This design was run with modified .lib files in place of the original ASAP7 PDK's. Gate delays, capacitances and power were changed (see the excerpt below), so these are not the results of the original ASAP7. The PDK's .lef, .gds and wire RC files are unchanged.

## config.mk

```make
export PLATFORM = asap7
export DESIGN_NAME = ifetch_unit
export DESIGN_NICKNAME = d
export VERILOG_FILES = /design/src/rtl/ifetch_pkg.sv /design/src/rtl/ifetch_ireg.sv /design/src/rtl/ifetch_unit.sv
export SDC_FILE = /design/constraint.sdc
export NUM_CORES = 1
export LEC_CHECK = 0
export BC_NLDM_LIB_FILES = /design/modified/asap7sc7p5t_AO_RVT_FF_nldm_211120.lib /design/modified/asap7sc7p5t_INVBUF_RVT_FF_nldm_220122.lib /design/modified/asap7sc7p5t_OA_RVT_FF_nldm_211120.lib /design/modified/asap7sc7p5t_SIMPLE_RVT_FF_nldm_211120.lib /design/modified/asap7sc7p5t_SEQ_RVT_FF_nldm_220123.lib
export BUFFER_PORTS_ARGS = -buffer_cell BUFx4_ASAP7_75t_R
export CAP_MARGIN = 20
export CORE_ASPECT_RATIO = 0.8
export CORE_MARGIN = 1.2
export CORE_UTILIZATION = 35
export CORNER = BC
export DETAILED_ROUTE_END_ITERATION = 8
export PLACE_DENSITY_LB_ADDON = 0.2
export REMOVE_ABC_BUFFERS = 1
export SKIP_LAST_GASP = 1
export SYNTH_ARGS = -nofsm -noshare
export SYNTH_HDL_FRONTEND = slang
export SYNTH_HIERARCHICAL = 1
export SYNTH_MINIMUM_KEEP_SIZE = 0
export SYNTH_SLANG_ARGS = --single-unit
export TNS_END_PERCENT = 100
```

## constraint.sdc

```tcl
# times in ps, capacitances in fF
create_clock -name clk -period 270 [get_ports clk]
set_input_delay 54 -clock clk [delete_from_list [all_inputs] [get_ports clk]]
set_output_delay 54 -clock clk [all_outputs]
set_load 2 [all_outputs]
```

## src/rtl/ifetch_pkg.sv

```systemverilog
// ifetch_pkg: shared state encoding and constants for the instruction fetch stage
package ifetch_pkg;
   typedef enum logic [1:0] {IDLE = 2'd0, REQ = 2'd1, WAIT = 2'd2, FULL = 2'd3} state_e;
   localparam logic [31:0] INSTR_NOP = 32'h0000_0013;
   localparam logic [1:0] ALIGN_MASK = 2'b11;
   function automatic logic misaligned(input logic [31:0] addr);
      return (addr[1:0] & ALIGN_MASK) != 2'b00;
   endfunction
endpackage

```

## src/rtl/ifetch_ireg.sv

```systemverilog
// ifetch_ireg: instruction/pc/fault holding register presented to decode
module ifetch_ireg
   import ifetch_pkg::*;
(
   input  logic        clk,
   input  logic        reset,
   input  logic        load_i,
   input  logic        clear_i,
   input  logic [31:0] instr_i,
   input  logic [31:0] pc_i,
   input  logic        fault_i,
   output logic        valid_o,
   output logic [31:0] instr_o,
   output logic [31:0] pc_o,
   output logic        fault_o
);
   logic        valid_q;
   logic [31:0] instr_q;
   logic [31:0] pc_q;
   logic        fault_q;

   always_ff @(posedge clk or posedge reset) begin
      if (reset) begin
         valid_q <= 1'b0;
         instr_q <= INSTR_NOP;
         pc_q    <= '0;
         fault_q <= 1'b0;
      end else if (load_i) begin
         valid_q <= 1'b1;
         instr_q <= fault_i ? INSTR_NOP : instr_i;
         pc_q    <= pc_i;
         fault_q <= fault_i;
      end else if (clear_i) begin
         valid_q <= 1'b0;
         instr_q <= INSTR_NOP;
         fault_q <= 1'b0;
      end
   end

   assign valid_o = valid_q;
   assign instr_o = instr_q;
   assign pc_o    = pc_q;
   assign fault_o = fault_q;
endmodule

```

## src/rtl/ifetch_unit.sv

```systemverilog
// ifetch_unit: single-outstanding fetch FSM between the PC register, instruction memory and decode
module ifetch_unit
   import ifetch_pkg::*;
(
   input  logic        clk,
   input  logic        reset,
   input  logic [31:0] pc,
   output logic        pc_advance,
   input  logic        flush,
   output logic        imem_req_valid,
   output logic [31:0] imem_req_addr,
   input  logic        imem_req_ready,
   input  logic        imem_rsp_valid,
   input  logic [31:0] imem_rsp_data,
   input  logic        imem_rsp_err,
   output logic        instr_valid,
   input  logic        instr_ready,
   output logic [31:0] instr,
   output logic [31:0] instr_pc,
   output logic        fetch_fault
);
   state_e      state_q, state_d;
   logic        discard_q, discard_d;
   logic [31:0] addr_q, addr_d;
   logic        req_valid_q;
   logic        load, clear, ld_fault;
   logic [31:0] ld_pc;

   always_ff @(posedge clk or posedge reset) begin
      if (reset) begin
         state_q     <= IDLE;
         discard_q   <= 1'b0;
         addr_q      <= '0;
         req_valid_q <= 1'b0;
      end else begin
         state_q     <= state_d;
         discard_q   <= discard_d;
         addr_q      <= addr_d;
         req_valid_q <= state_d == REQ;
      end
   end

   // a flush during REQ/WAIT cannot cancel the memory transaction, so its response is marked stale
   always_comb begin
      state_d   = state_q;
      discard_d = discard_q;
      addr_d    = addr_q;
      load      = 1'b0;
      clear     = 1'b0;
      ld_pc     = addr_q;
      ld_fault  = imem_rsp_err;
      case (state_q)
         IDLE: if (!flush) begin
            if (misaligned(pc)) begin
               state_d  = FULL;
               load     = 1'b1;
               ld_pc    = pc;
               ld_fault = 1'b1;
            end else begin
               state_d = REQ;
               addr_d  = pc;
            end
         end
         REQ: begin
            if (flush) discard_d = 1'b1;
            if (imem_req_ready) state_d = WAIT;
         end
         WAIT: if (imem_rsp_valid) begin
            if (discard_q || flush) begin
               discard_d = 1'b0;
               state_d   = IDLE;
            end else begin
               state_d = FULL;
               load    = 1'b1;
            end
         end else if (flush) discard_d = 1'b1;
         FULL: if (flush || instr_ready) begin
            state_d = IDLE;
            clear   = 1'b1;
         end
         default: state_d = IDLE;
      endcase
   end

   ifetch_ireg u_ireg (
      .clk     (clk),
      .reset   (reset),
      .load_i  (load),
      .clear_i (clear),
      .instr_i (imem_rsp_data),
      .pc_i    (ld_pc),
      .fault_i (ld_fault),
      .valid_o (instr_valid),
      .instr_o (instr),
      .pc_o    (instr_pc),
      .fault_o (fetch_fault)
   );

   assign pc_advance     = (state_q == FULL) && instr_ready && !flush;
   assign imem_req_valid = req_valid_q;
   assign imem_req_addr  = addr_q;
endmodule
```

## asap7_excerpts/config.mk

```make
# From asap7/config.mk (excerpt)
# The design's config.mk overrides what is set with ?=.
export DONT_USE_CELLS          = *x1p*_ASAP7* *xp*_ASAP7*
export DONT_USE_CELLS          += SDF* ICG*
export IO_PLACER_H             ?= M4
export IO_PLACER_V             ?= M5
export MIN_ROUTING_LAYER       ?= M2
export MIN_CLK_ROUTING_LAYER   ?= M4
export MAX_ROUTING_LAYER       ?= M7
```

## asap7_excerpts/tech.lef

```lef
# From asap7/lef/asap7_tech_1x_201209.lef (excerpt)
LAYER M2
  TYPE ROUTING ;
  DIRECTION HORIZONTAL ;
  WIDTH 0.018 ;
  PITCH 0.045 0.036 ;
END M2
LAYER M3
  TYPE ROUTING ;
  DIRECTION VERTICAL ;
  PITCH 0.036 ;
  WIDTH 0.018 ;
END M3
LAYER M4
  TYPE ROUTING ;
  DIRECTION HORIZONTAL ;
  PITCH 0.048 ;
  WIDTH 0.024 ;
END M4
LAYER M5
  TYPE ROUTING ;
  DIRECTION VERTICAL ;
  PITCH 0.048 ;
  WIDTH 0.024 ;
END M5
LAYER M6
  TYPE ROUTING ;
  DIRECTION HORIZONTAL ;
  PITCH 0.064 ;
  WIDTH 0.032 ;
END M6
LAYER M7
  TYPE ROUTING ;
  DIRECTION VERTICAL ;
  PITCH 0.064 ;
  WIDTH 0.032 ;
  TYPE ROUTING ;
  DIRECTION VERTICAL ;
END M7
# From asap7/lef/asap7sc7p5t_28_R_1x_220121a.lef (excerpt)
SITE asap7sc7p5t
  CLASS CORE ;
  SIZE 0.054 BY 0.270 ;
END asap7sc7p5t
```

## asap7_excerpts/setRC.tcl

```tcl
# From asap7/setRC.tcl (excerpt)
# kohm/um and fF/um, for estimates until the routed wires are extracted.
set_layer_rc -layer M2 -resistance 4.62311E-02 -capacitance 1.84542E-01
set_layer_rc -layer M3 -resistance 3.63251E-02 -capacitance 1.53955E-01
set_layer_rc -layer M4 -resistance 2.03083E-02 -capacitance 1.89434E-01
set_layer_rc -layer M5 -resistance 1.93005E-02 -capacitance 1.71593E-01
set_layer_rc -layer M6 -resistance 1.18619E-02 -capacitance 1.76146E-01
set_layer_rc -layer M7 -resistance 1.25311E-02 -capacitance 1.47030E-01
set_wire_rc -signal -resistance 3.23151E-02 -capacitance 1.73323E-01
set_wire_rc -clock -resistance 5.13971E-02 -capacitance 1.44549E-01
```

## asap7_excerpts/modified/cells.lib

```liberty
/* Modified .lib (not the original ASAP7 values) */
/* An excerpt, not the whole library; the values are the modified ones that the flow read. Cells:
   for some kinds of gate, the type with the most total area after synthesis of the first run. Some
   cells of the worst setup path after synthesis of the first run are included. Some of that path's
   arcs have their delay table, with only the index points near the path's slews and loads. Where
   several tables fit an arc's edges, the slowest sets its delay; tables that set no delay on this
   path are left out. Further tables are examples, with their first few index points only. All files
   have the units and conditions of the first. Other cells, attributes and tables are omitted. */
/* /design/modified/asap7sc7p5t_AO_RVT_FF_nldm_211120.lib (modified) */
library (asap7sc7p5t_AO_RVT_FF_nldm_211120) {
  delay_model : table_lookup;
  capacitive_load_unit (1,ff);
  leakage_power_unit : "1pW";
  time_unit : "1ps";
  voltage_unit : "1V";
  nom_voltage : 0.77;
  lu_table_template (delay_template_7x7_x1) {
    variable_1 : input_net_transition;
    variable_2 : total_output_net_capacitance;
  }
  cell (AO21x1_ASAP7_75t_R) {
    area : 0.08748;
    pin (Y) {
      direction : output;
      function : "(A1 * A2) + (B)";
      timing () {
        related_pin : "B";
        timing_sense : positive_unate;
        timing_type : combinational;
        when : "(!A1 * A2)";
        cell_rise (delay_template_7x7_x1) {
          index_1 ("10, 20");
          index_2 ("0.72, 1.44, 2.88");
          values ( \
            "16.4462, 19.3744, 24.8374", \
            "19.3951, 22.3839, 27.9013" \
          );
        }
      }
    }
    pin (A1) {
      direction : input;
      capacitance : 0.520807;
    }
    pin (A2) {
      direction : input;
      capacitance : 0.532705;
    }
    pin (B) {
      direction : input;
      capacitance : 0.532949;
    }
  }
  cell (AO32x1_ASAP7_75t_R) {
    area : 0.11664;
    leakage_power () {
      value : 58.3555;
    }
    pin (Y) {
      direction : output;
      function : "(A1 * A2 * A3) + (B1 * B2)";
    }
    pin (A1) {
      direction : input;
      capacitance : 0.466984;
    }
    pin (A2) {
      direction : input;
      capacitance : 0.394579;
    }
    pin (A3) {
      direction : input;
      capacitance : 0.434656;
    }
    pin (B1) {
      direction : input;
      capacitance : 0.408164;
    }
    pin (B2) {
      direction : input;
      capacitance : 0.372195;
    }
  }
}
/* /design/modified/asap7sc7p5t_INVBUF_RVT_FF_nldm_220122.lib (modified) */
library (asap7sc7p5t_INVBUF_RVT_FF_nldm_211120) {
  lu_table_template (delay_template_7x7_x1) {
    variable_1 : input_net_transition;
    variable_2 : total_output_net_capacitance;
  }
  cell (BUFx12f_ASAP7_75t_R) {
    area : 0.26244;
    pin (Y) {
      direction : output;
      function : "A";
      timing () {
        related_pin : "A";
        timing_sense : positive_unate;
        timing_type : combinational;
        cell_fall (delay_template_7x7_x1) {
          index_1 ("5, 10");
          index_2 ("5.76, 11.52");
          values ( \
            "12.252, 13.9989", \
            "13.8548, 15.603" \
          );
        }
      }
    }
    pin (A) {
      direction : input;
      capacitance : 2.05538;
    }
  }
  cell (BUFx2_ASAP7_75t_R) {
    area : 0.0729;
    leakage_power () {
      value : 83.4995;
    }
    pin (Y) {
      direction : output;
      function : "A";
    }
    pin (A) {
      direction : input;
      capacitance : 0.455863;
    }
  }
  cell (INVx1_ASAP7_75t_R) {
    area : 0.04374;
    leakage_power () {
      value : 37.8348;
    }
    pin (Y) {
      direction : output;
      function : "!A";
    }
    pin (A) {
      direction : input;
      capacitance : 0.642693;
    }
  }
  cell (INVx5_ASAP7_75t_R) {
    area : 0.10206;
    pin (Y) {
      direction : output;
      function : "!A";
      timing () {
        related_pin : "A";
        timing_sense : negative_unate;
        timing_type : combinational;
        cell_fall (delay_template_7x7_x1) {
          index_1 ("5, 10, 20");
          index_2 ("2.88, 5.76, 11.52");
          values ( \
            "4.89778, 6.51252, 9.64873", \
            "6.03376, 8.09145, 11.382", \
            "7.52088, 10.2824, 14.5283" \
          );
        }
      }
    }
    pin (A) {
      direction : input;
      capacitance : 3.03471;
    }
  }
}
/* /design/modified/asap7sc7p5t_OA_RVT_FF_nldm_211120.lib (modified) */
library (asap7sc7p5t_OA_RVT_FF_nldm_211120) {
  lu_table_template (delay_template_7x7_x1) {
    variable_1 : input_net_transition;
    variable_2 : total_output_net_capacitance;
  }
  power_lut_template (power_template_7x7_x1) {
    variable_1 : input_transition_time;
    variable_2 : total_output_net_capacitance;
  }
  cell (OA21x2_ASAP7_75t_R) {
    area : 0.10206;
    leakage_power () {
      value : 82.8751;
    }
    pin (Y) {
      direction : output;
      function : "(A1 * B) + (A2 * B)";
      timing () {
        related_pin : "B";
        timing_sense : positive_unate;
        timing_type : combinational;
        when : "(A1 * !A2)";
        cell_rise (delay_template_7x7_x1) {
          index_1 ("5, 10, 20, 40");
          index_2 ("1.44, 2.88");
          values ( \
            "27.2506, 31.5361", \
            "28.793, 33.0758", \
            "31.8051, 36.0819", \
            "36.4778, 40.8662" \
          );
        }
      }
      internal_power () {
        related_pin : "B";
        when : "(!A1 * A2)";
        rise_power (power_template_7x7_x1) {
          index_1 ("5, 10, 20");
          index_2 ("1.44, 2.88");
          values ( \
            "0.30954, 0.323865", \
            "0.301129, 0.314503", \
            "0.294349, 0.303919" \
          );
        }
      }
    }
    pin (A1) {
      direction : input;
      capacitance : 0.445217;
    }
    pin (A2) {
      direction : input;
      capacitance : 0.466913;
    }
    pin (B) {
      direction : input;
      capacitance : 0.458151;
    }
  }
}
/* /design/modified/asap7sc7p5t_SIMPLE_RVT_FF_nldm_211120.lib (modified) */
library (asap7sc7p5t_SIMPLE_RVT_FF_nldm_250407) {
  lu_table_template (delay_template_7x7) {
    variable_1 : input_net_transition;
    variable_2 : total_output_net_capacitance;
  }
  power_lut_template (power_template_7x7) {
    variable_1 : input_transition_time;
    variable_2 : total_output_net_capacitance;
  }
  cell (AND2x4_ASAP7_75t_R) {
    area : 0.1458;
    cell_leakage_power : 148.054;
    leakage_power () {
      value : 148.054;
    }
    pin (Y) {
      direction : output;
      function : "(A * B)";
    }
    pin (A) {
      direction : input;
      capacitance : 1.16214;
    }
    pin (B) {
      direction : input;
      capacitance : 1.11992;
    }
  }
  cell (AND3x1_ASAP7_75t_R) {
    area : 0.08748;
    pin (Y) {
      direction : output;
      function : "(A * B * C)";
      timing () {
        related_pin : "C";
        timing_sense : positive_unate;
        timing_type : combinational;
        cell_rise (delay_template_7x7) {
          index_1 ("10, 20");
          index_2 ("1.44, 2.88, 5.76");
          values ( \
            "19.7922, 24.1131, 31.865", \
            "20.9633, 25.2959, 33.0621" \
          );
        }
      }
    }
    pin (A) {
      direction : input;
      capacitance : 0.672922;
    }
    pin (B) {
      direction : input;
      capacitance : 0.63082;
    }
    pin (C) {
      direction : input;
      capacitance : 0.66478;
    }
  }
  cell (NAND2x1_ASAP7_75t_R) {
    area : 0.08748;
    cell_leakage_power : 78.1344;
    leakage_power () {
      value : 78.1344;
    }
    pin (Y) {
      direction : output;
      function : "(!A) + (!B)";
      timing () {
        related_pin : "A";
        timing_sense : negative_unate;
        timing_type : combinational;
        cell_rise (delay_template_7x7) {
          index_1 ("5, 10");
          index_2 ("0.72, 1.44");
          values ( \
            "7.13454, 8.97662", \
            "8.64246, 10.4955" \
          );
        }
      }
      internal_power () {
        related_pin : "B";
        rise_power (power_template_7x7) {
          index_1 ("5, 10");
          index_2 ("0.72, 1.44");
          values ( \
            "0.258992, 0.283162", \
            "0.236216, 0.257186" \
          );
        }
      }
    }
    pin (A) {
      direction : input;
      capacitance : 1.07898;
    }
    pin (B) {
      direction : input;
      capacitance : 1.08055;
    }
  }
  cell (NOR2x1_ASAP7_75t_R) {
    area : 0.08748;
    cell_leakage_power : 32.111;
    leakage_power () {
      value : 32.111;
    }
    pin (Y) {
      direction : output;
      function : "(!A * !B)";
      timing () {
        related_pin : "A";
        timing_sense : negative_unate;
        timing_type : combinational;
        cell_rise (delay_template_7x7) {
          index_1 ("5, 10");
          index_2 ("0.72, 1.44");
          values ( \
            "11.4636, 14.6553", \
            "13.5227, 16.8162" \
          );
        }
      }
    }
    pin (A) {
      direction : input;
      capacitance : 0.806186;
    }
    pin (B) {
      direction : input;
      capacitance : 0.817101;
    }
  }
  cell (OR2x2_ASAP7_75t_R) {
    area : 0.08748;
    cell_leakage_power : 118.547;
    leakage_power () {
      value : 118.547;
    }
    pin (Y) {
      direction : output;
      function : "(A) + (B)";
      timing () {
        related_pin : "A";
        timing_sense : positive_unate;
        timing_type : combinational;
        cell_rise (delay_template_7x7) {
          index_1 ("5, 10");
          index_2 ("1.44, 2.88");
          values ( \
            "23.8538, 27.7871", \
            "26.4601, 30.3833" \
          );
        }
      }
    }
    pin (A) {
      direction : input;
      capacitance : 0.493742;
    }
    pin (B) {
      direction : input;
      capacitance : 0.491956;
    }
  }
  cell (TIEHIx1_ASAP7_75t_R) {
    area : 0.04374;
    cell_leakage_power : 0.812955;
    leakage_power () {
      value : 0.812955;
    }
    pin (H) {
      direction : output;
      function : "1";
    }
  }
}
/* /design/modified/asap7sc7p5t_SEQ_RVT_FF_nldm_220123.lib (modified) */
library (asap7sc7p5t_SEQ_RVT_FF_nldm_220123) {
  lu_table_template (delay_template_7x7) {
    variable_1 : input_net_transition;
    variable_2 : total_output_net_capacitance;
  }
  power_lut_template (passive_power_template_7x1) {
    variable_1 : input_transition_time;
  }
  cell (DFFASRHQNx1_ASAP7_75t_R) {
    area : 0.37908;
    leakage_power () {
      value : 160.164;
    }
    pin (QN) {
      direction : output;
      function : "IQN";
      timing () {
        related_pin : "CLK";
        timing_sense : non_unate;
        timing_type : rising_edge;
        cell_rise (delay_template_7x7) {
          index_1 ("5, 10");
          index_2 ("0.72, 1.44, 2.88");
          values ( \
            "37.6828, 41.2853, 47.2315", \
            "39.2282, 42.841, 48.7901" \
          );
        }
      }
    }
    pin (CLK) {
      direction : input;
      capacitance : 0.483026;
      internal_power () {
        when : "(!D * !RESETN * !SETN * !QN)";
        rise_power (passive_power_template_7x1) {
          index_1 ("5, 10, 20");
          values ( \
            "0.54189, 0.534049, 0.526455" \
          );
        }
      }
    }
    pin (D) {
      direction : input;
      capacitance : 0.598492;
    }
    pin (RESETN) {
      direction : input;
      capacitance : 0.770793;
    }
    pin (SETN) {
      direction : input;
      capacitance : 1.11788;
    }
    ff (IQN,IQNN) {
      clear : "!SETN";
      clocked_on : "CLK";
      next_state : "!D";
      preset : "!RESETN";
    }
  }
}
```

Results with the modified .lib:
**Word level (Yosys, flattened, before mapping)**

Cells that the tools add are included.

- Bits in registers: 102
- Bits of input ports: 71
- Output and inout port bits: 100

- Equal/unequal tests: 5
- Multiplexer cells: 30
- Bitwise gates (word level): 2
- Reductions and logical operators: 11

Operator list:

| cell | number |
|---|---|
| 32-bit two-way mux | 6 |
| 1-bit two-way mux | 15 |
| 2-bit two-way mux | 6 |
| 2-bit one-hot mux with 4 select lines | 1 |
| 2-bit nonzero test | 3 |
| 2-bit by 1-bit equality test with 1-bit output (second input constant) | 2 |
| 2-bit equality test (second input constant) | 2 |
| 1-bit one-hot mux with 2 select lines | 2 |
| 3-bit != test (second input constant) | 1 |
| 3-bit AND reduction | 1 |
| 1-bit logical AND | 2 |
| 2-bit zero test | 1 |
| 1-bit logical OR | 2 |
| 1-bit NOT | 2 |
| 2-bit AND reduction | 1 |
| 1-bit zero test | 1 |

**Depth between registers and ports, before layout**

Gate-level depths: netlist of the first run.

- Word-level depth: 6
- Mapped depth: 11
- Depth with buffers taken out: 7

**Cells and area by module**

Netlist of the first run, hierarchy kept.

By module, submodules not included:

| module | instances | cells an instance | area each (µm²) | seq. area each (µm²) |
|---|---|---|---|---|
| ifetch_ireg | 1 | 287 | 43.171 | 25.019 |
| ifetch_unit | 1 | 243 | 31.347 | 13.647 |

**Worst setup path before layout of the first run**

Ideal clock, no wire load.

- Path type: input -> register
- Start: input port flush
- End: register u_ireg.pc_q[10], in the netlist u_ireg/pc_o[10]
- Setup time: 15.3 ps
- Arrival: 253.8 ps
- Required time: 254.7 ps
- Setup slack: 0.9 ps
- Stages: 11
- Path buffers: 4
- Cell sequence: INVx1 AND3x1 OA21x2 BUFx2 AO21x1 BUFx6f INVx5 BUFx12f BUFx12f NAND2x1 OA21x2

- Longest elaborated chain between the ends: 4

RTL lines:

| what | line | RTL |
|---|---|---|
| from (decl) | ifetch_unit.sv:9 | `input logic flush,` |
| 1-bit logical OR | ifetch_unit.sv:69 | `if (discard_q \|\| flush) begin` |
| 1-bit two-way mux | ifetch_unit.sv:69 |  |
| 1-bit two-way mux | ifetch_unit.sv:68 | `WAIT: if (imem_rsp_valid) begin` |
| 1-bit one-hot mux with 2 select lines (*) | ifetch_unit.sv:52 | `case (state_q)` |
| net load | ifetch_unit.sv:26 | `logic load, clear, ld_fault;` |
| to (signal assigned) | ifetch_ireg.sv:31 | `pc_q <= pc_i;` |
| to (decl) | ifetch_ireg.sv:19 | `logic [31:0] pc_q;` |

The timed path passes the listed nets; every way through them passes the cells marked *.
A chain may end at the register's enable or synchronous reset.

**Final worst setup path of the first run**

- Start: register state_q[1]
- End: register u_ireg.instr_q[26], in the netlist u_ireg/instr_o[26]

RTL lines:

| what | line | RTL |
|---|---|---|
| from (decl) | ifetch_unit.sv:22 | `state_e state_q, state_d;` |
| from (signal assigned) | ifetch_unit.sv:36 | `state_q <= state_d;` |
| 2-bit equality test or 2-bit zero test (tied branches) | ifetch_unit.sv:52 |  |
| 1-bit one-hot mux with 2 select lines (*) | ifetch_unit.sv:52 |  |
| net load | ifetch_unit.sv:26 |  |
| 32-bit two-way mux or 2-bit nonzero test (tied branches) | -- |  |
| to (signal assigned) | ifetch_ireg.sv:30 | `instr_q <= fault_i ? INSTR_NOP : instr_i;` |
| to (decl) | ifetch_ireg.sv:18 | `logic [31:0] instr_q;` |

Marks and branches as above.

**Cells and area after synthesis of the first run, for the excerpt's cell types**

Instances and area:

| library cell | number | area (µm²) |
|---|---|---|
| DFFASRHQNx1 | 102 | 38.666 |
| OA21x2 | 100 | 10.206 |
| NAND2x1 | 65 | 5.686 |
| INVx1 | 107 | 4.680 |
| AO32x1 | 29 | 3.383 |
| BUFx2 | 43 | 3.135 |
| OR2x2 | 31 | 2.712 |
| BUFx12f | 4 | 1.050 |
| AO21x1 | 6 | 0.525 |
| AND2x4 | 2 | 0.292 |
| NOR2x1 | 3 | 0.262 |
| AND3x1 | 2 | 0.175 |
| INVx5 | 1 | 0.102 |
| TIEHIx1 | 2 | 0.087 |
| other types (12) | 33 | 3.558 |
| total | 530 | 74.518 |

**Worst setup path after synthesis of the first run, arc by arc**

Ideal clock, no wire load.

- Path type: input -> register
- Input arrival: 54.0 ps

Arc by arc:

| library cell | timing arc | edges | slew at the input (ps) | fanout | load capacitance (fF) | cell delay (ps) |
|---|---|---|---|---|---|---|
| INVx1 | A->Y | fall->rise | 0.0 | 4 | 2.41 | 9.1 |
| AND3x1 | C->Y | rise->rise | 17.4 | 6 | 3.80 | 27.5 |
| OA21x2 | B->Y | rise->rise | 25.8 | 5 | 2.33 | 35.8 |
| BUFx2 | A->Y | rise->rise | 19.4 | 10 | 4.73 | 21.9 |
| AO21x1 | B->Y | rise->rise | 17.2 | 1 | 1.05 | 19.9 |
| BUFx6f | A->Y | rise->rise | 13.9 | 7 | 7.49 | 16.3 |
| INVx5 | A->Y | rise->fall | 11.0 | 4 | 3.51 | 6.6 |
| BUFx12f | A->Y | fall->fall | 7.6 | 10 | 9.43 | 14.2 |
| BUFx12f | A->Y | fall->fall | 8.3 | 10 | 10.45 | 14.7 |
| NAND2x1 | A->Y | fall->rise | 8.8 | 1 | 0.46 | 7.6 |
| OA21x2 | B->Y | rise->rise | 9.2 | 1 | 0.60 | 26.0 |

- Arrival: 253.8 ps
- Required time: 254.7 ps
- Setup slack: 0.9 ps

Results with the modified .lib:
==> results of run 1 <==
==> layer usage <==
| layer | up-vias | GRT usage | part of all wire | routed length, µm |
|---|---|---|---|---|
| M1 | 2019 | - | - | - |
| M2 | 2990 | 0.173 | 0.40 | 695 |
| M3 | 386 | 0.133 | 0.44 | 765 |
| M4 | 88 | 0.0361 | 0.12 | 216 |
| M5 | 0 | 0.0215 | 0.040 | 69 |
| M6 | 0 | 0 | 0 | 0 |
| M7 | - | 0 | 0 | 0 |
==> kinds of logic (layout without fill, tap and decap cells) <==
logic type / count (synthesis) / in the layout / synth area share
buf+inv: 171 / 320 / 0.144
compound gates: 141 / 141 / 0.199
simple gates: 114 / 114 / 0.137
flops: 102 / 102 / 0.519
other cells: 2 / 102 / 0.00117
==> flip-flops by register name, indices dropped and copies added, names as in the netlist <==
signal / flops
u_ireg/instr_o: 32
imem_req_valid: 1
u_ireg/fault_o: 1
u_ireg/valid_o: 1
discard_q: 1
imem_req_addr: 32
u_ireg/pc_o: 32
state_q: 2
==> stage by stage <==
step	hold slack [ps]	TNS (ps)	instances	worst slack, ps	power, mW
2_1_floorplan	52.7	-8281	568	-141	2.86
3_3_place_gp	53.4	0	857	6.31	3.53
3_5_place_dp	53.4	0	857	1.89	3.54
4_1_cts	10.4	0	873	27.3	3.85
5_1_grt	9.94	0	873	17.8	3.94
6_report	12.4	0	873	24.2	3.82
==> power breakdown <==
part,leakage (nW),internal [mW],switching (mW)
Clock,1.30,0.118,0.206
Sequential,10.1,1.53,0.153
Combinational,38.3,1.17,0.648
Total,49.8,2.81,1.01
==> path summary, 6_finish.rpt <==
kind,startpoint,to,cells after the start,slack (ps)
setup / recovery,state_q[1],u_ireg/instr_o[26],6,24
hold / removal,reset,u_ireg/pc_o[18],2,12
setup reg to reg,state_q[1],u_ireg/instr_o[26],6,24
hold reg to reg,u_ireg/pc_o[3],u_ireg/pc_o[3],2,54
max in group asynchronous,reset,imem_req_addr[10],3,172
min in group clk,imem_rsp_data[21],u_ireg/instr_o[21],2,24
==> placed cells by master, fill, tap and decap left out <==
master        count
OR4x2             1
AOI21x1           3
INVx1           106
AO32x1           29
AO21x1            6
BUFx6f            6
INVx6             2
BUFx3            19
INVx5             2
AND2x4            2
NAND2x1          65
INVx4             2
BUFx4           179
OA21x2          100
DFFASRHQNx1     102
NOR2x1            3
AND3x1            2
NAND2x2           1
AO221x1           1
OR2x2            31
OAI21x1           1
INVx2             3
OA211x2           1
OR3x1             5
TIEHIx1         102
AND2x2            3
CKINVDCx6p67      1
AND4x1            1
==> area by class of cell <==
type,count,area share
repair buffers,195,0.204
multi-input cells,255,0.257
clock inverters,7,0.00942
inverters,109,0.0498
flip-flops and latches,102,0.397
well taps,94,0.0281
tie cells,102,0.0458
clock buffers,9,0.00942
==> impl_metrics.yaml, run 1 <==
run_status:
  status: "complete, no violations"
cts:
  htreeDepth: 3
  clock_latency_ps: 49
  clkTransAtPathRegs_ps: 23
  hold_buffers: 0
  root_buffer: "BUFx4"
  postCtsSetupBuffers: 0
  cts.sinks: 102
  cts_resized: 0
  clockBufferDepth: 2
  cts_tree: "done"
  cts_buffers: 9
routing:
  remaining_drc_errors: 0
  drtPass1Iterations: 4
  wl_per_cell_um: 2.00
  ant_nets: 0
  via_count: 5483
  dr.first_iter.drc_count: 132
  finalWirelength_um: 1750
  via_per_inst: 6.28
power_and_ir_drop:
  leakagePower_nw: 49.8
  powerDensity_nw_per_um2: 39200
  peakVddDrop_mv: 12.6
final_layout:
  final_util: 0.473
  num-fill-cells: 1061
  antenna_cells: 0
  fin_nets: 845
  layout-drive-gt1-share: 0.453
  multi_input_area_um2: 25.0
  design_area_um2: 97.5
  area.sequential_um2: 38.7
  syn_to_final_growth_pct: 30.8
critical_path:
  cpPeakStageDelay_ps: 55
  crit_chain: "AND3x1 -> OA21x2 -> AO21x1 -> BUFx3 -> AND2x4 -> AO32x1"
  path_buf_inv: 1
  startpoint_type: "register"
  path_max_fanout: 30
  criticalPathCategory: "register to register"
  worst_ep_required_time_ps: 305
  critical_path.endpoint_type: "register"
  arrival_ps: 281
  crit_family: "compound AO/OA/AOI/OAI gates"
  cpMaxStageDelayCell: "DFFASRHQNx1"
hold_path:
  hold_class: "input pin to async pin"
yosys:
  yosys_warnings: 33
  yosysSeqAreaShare: 0.519
  yosysTopAreaCellShare: 0.519
  synth_area_um2: 74.5
  ys_types: 26
  synth-seq-cells: 102
  synth_most_common_cell: "INVx1"
  async_reset_ff_frac: 1.00
  synthTopCellsByArea: "DFFASRHQNx1, OA21x2, NAND2x1, INVx1, AO32x1"
  ys.flop_type: "DFFASRHQNx1"
  syn_area_per_cell_um2: 0.141
  yosysTopAreaCell: "DFFASRHQNx1"
  synth_common_cells: "INVx1, DFFASRHQNx1, OA21x2"
  synth_cells: 530
sta:
  fin_crit_sh: 0.910
  rsz0062_at_grt: "false"
  layout_min_cycle_time_ps: 246
  setup_viol_count_final: 0
  relSlewSlack: 0.639
  drv_slew: 0
  tightest_slew_ps: 116
  fin_skew_ps: 3.22
  fmax_mhz: 4070
  finalHoldViolations: 0
global_route:
  grt_pass1_vias: 5162
  grt_usage: 0.0734
  grt_overflow: 0
  grt_pass1_wl_um: 2720
  grt_max_degree: 32
die:
  start_util: 0.361
  dieArea_um2: 289
  rows: 47
  pin_count: 171
  die_w_um: 18.7
  die_y_um: 15.5
  core_area_um2: 206
placement:
  placed_area_um2: 95.6
  gp_congestion: 0.540
  io_buffers: 170
  dpl.hpwl_um: 1340
flow_run:
  max_cap_violations: 0
Power figures use the tool's default switching activity.
==> run 2: changes to the inputs <==
==> constraint.sdc (replaced) <==
# times in ps, capacitances in fF
create_clock -name clk -period 270 [get_ports clk]
set_input_delay 13.5 -clock clk [delete_from_list [all_inputs] [get_ports clk]]
set_output_delay 13.5 -clock clk [all_outputs]
set_load 2 [all_outputs]
Results with the modified .lib:
==> run 2 against run 1 <==
  * Non-clock buffer count rose by 85
  * Clock power hardly changed
  * Largest power group unchanged
  * Combinational power about the same
  * Register-to-register slack got worse by 8 ps
  * Maximum frequency shrank 3.2%
  * Critical path depth is the same
  * Flip-flop and latch count is the same
  * Design area is 5.9% higher
  * Die area unchanged
==> impl_metrics.yaml, run 2 (same netlist as run 1, synthesis figures left out) <==
sta:
  setup_tns_ps: 0
  layout_min_cycle_time_ps: 254
  fmax_mhz: 3940
  finalHoldViolations: 0
  tightest_slew_ps: 125
  drv_slew: 0
  fin_crit_sh: 0.940
  rsz0062_at_grt: "false"
  fin_skew_ps: 3.28
  relSlewSlack: 0.610
  setup_viol_count_final: 0
cts:
  cts_resized: 0
  hold_buffers: 93
  cts_tree: "done"
  clkTransAtPathRegs_ps: 24
  cts.sinks: 102
  clockBufferDepth: 2
  root_buffer: "BUFx4"
  postCtsSetupBuffers: 0
  htreeDepth: 3
  cts_buffers: 9
  clock_latency_ps: 49
critical_path:
  startpoint_type: "register"
  arrival_ps: 289
  crit_chain: "AND3x1 -> OA21x2 -> AO21x1 -> INVx5 -> BUFx3 -> AO32x1"
  path_max_fanout: 29
  path_buf_inv: 2
  criticalPathCategory: "register to register"
  cpMaxStageDelayCell: "DFFASRHQNx1"
  cpPeakStageDelay_ps: 48
  critical_path.endpoint_type: "register"
  worst_ep_required_time_ps: 305
  crit_family: "compound AO/OA/AOI/OAI gates"
routing:
  via_count: 5713
  remaining_drc_errors: 0
  drtPass1Iterations: 4
  wl_per_cell_um: 1.85
  ant_nets: 0
  finalWirelength_um: 1770
  dr.first_iter.drc_count: 122
  via_per_inst: 5.96
global_route:
  m3_usage: 0.144
  grt_usage: 0.0750
  m4_usage: 0.0285
  grt_pass1_wl_um: 2820
  top_usage_layer: "M2"
  groute.layer.m2.usage: 0.175
  grt_overflow: 0
  grt_max_degree: 37
  grt_pass1_vias: 5519
power_and_ir_drop:
  peakVddDrop_mv: 11.7
  powerDensity_nw_per_um2: 37100
  leakagePower_nw: 52.6
final_layout:
  layout_commonest_cell: "BUFx4"
  num-fill-cells: 1070
  layout-drive-gt1-share: 0.507
  syn_to_final_growth_pct: 38.5
  fin_nets: 930
  final_util: 0.500
  design_area_um2: 103
  layout.cells.most_common_list: "BUFx4, INVx1, DFFASRHQNx1, TIEHIx1, OA21x2"
  antenna_cells: 0
placement:
  io_buffers: 170
  placed_area_um2: 94.8
  dpl.hpwl_um: 1300
  gp_congestion: 0.545
die:
  start_util: 0.361
  pin_count: 171
  die_y_um: 15.5
  dieArea_um2: 289
  rows: 47
  die_w_um: 18.7
  core_area_um2: 206
flow_run:
  max_cap_violations: 0
hold_path:
  hold_class: "input pin to register"
run_status:
  status: "complete, no violations"
==> run 2: report_power, final <==
part | total, mW | internal, mW | switching (mW)
registers | 1.68 | 1.53 | 0.146
clock network | 0.321 | 0.117 | 0.205
logic | 1.83 | 1.18 | 0.653
==> run 2: per-stage QoR <==
stage	power (mW)	hold WS [ps]	cells	setup WS (ps)
6_report	3.83	3.82	958	16.1
5_1_grt	3.95	0.269	958	7.23
4_1_cts	3.86	2.13	958	18.8
3_5_place_dp	3.52	38.4	849	18.8
3_3_place_gp	3.51	37.7	849	26.1
2_1_floorplan	2.86	19.4	568	-141
==> run 2: layout make-up <==
| cell class | count | area, µm² | area share |
|---|---|---|---|
| clock inverters | 7 | 0.700 | 0.00678 |
| inverters | 109 | 4.86 | 0.0470 |
| well taps | 94 | 2.74 | 0.0266 |
| multi-input cells | 255 | 25.0 | 0.243 |
| flip-flops and latches | 102 | 38.7 | 0.375 |
| clock buffers | 9 | 0.919 | 0.00890 |
| repair buffers | 280 | 25.9 | 0.250 |
| tie cells | 102 | 4.46 | 0.0432 |
==> run 2: metal layers <==
metal  wire, µm  vias to the layer above
M4          173                       91
M2          717                     3066
M5           75                        0
M1            -                     2189
M3          808                      367
M7            0                        -
M6            0                        0
==> run 2: final timing paths <==
check                                      to  depth (start not counted)  slack, ps            from
min in group asynchronous     u_ireg/pc_o[25]                          3          7           reset
min                         imem_req_addr[12]                          3          4          pc[12]
min reg2reg                    u_ireg/pc_o[5]                          2         54  u_ireg/pc_o[5]
max                        u_ireg/instr_o[23]                          6         16      state_q[1]
max reg2reg                u_ireg/instr_o[23]                          6         16      state_q[1]
max in group asynchronous      u_ireg/valid_o                          4        192           reset
==> run 2: worst reg2reg max path: stages, from the launching register on <==
cell         delay [ps]
DFFASRHQNx1          48
AND3x1               25
OA21x2               33
AO21x1               36
INVx5                24
BUFx3                34
AO32x1               40
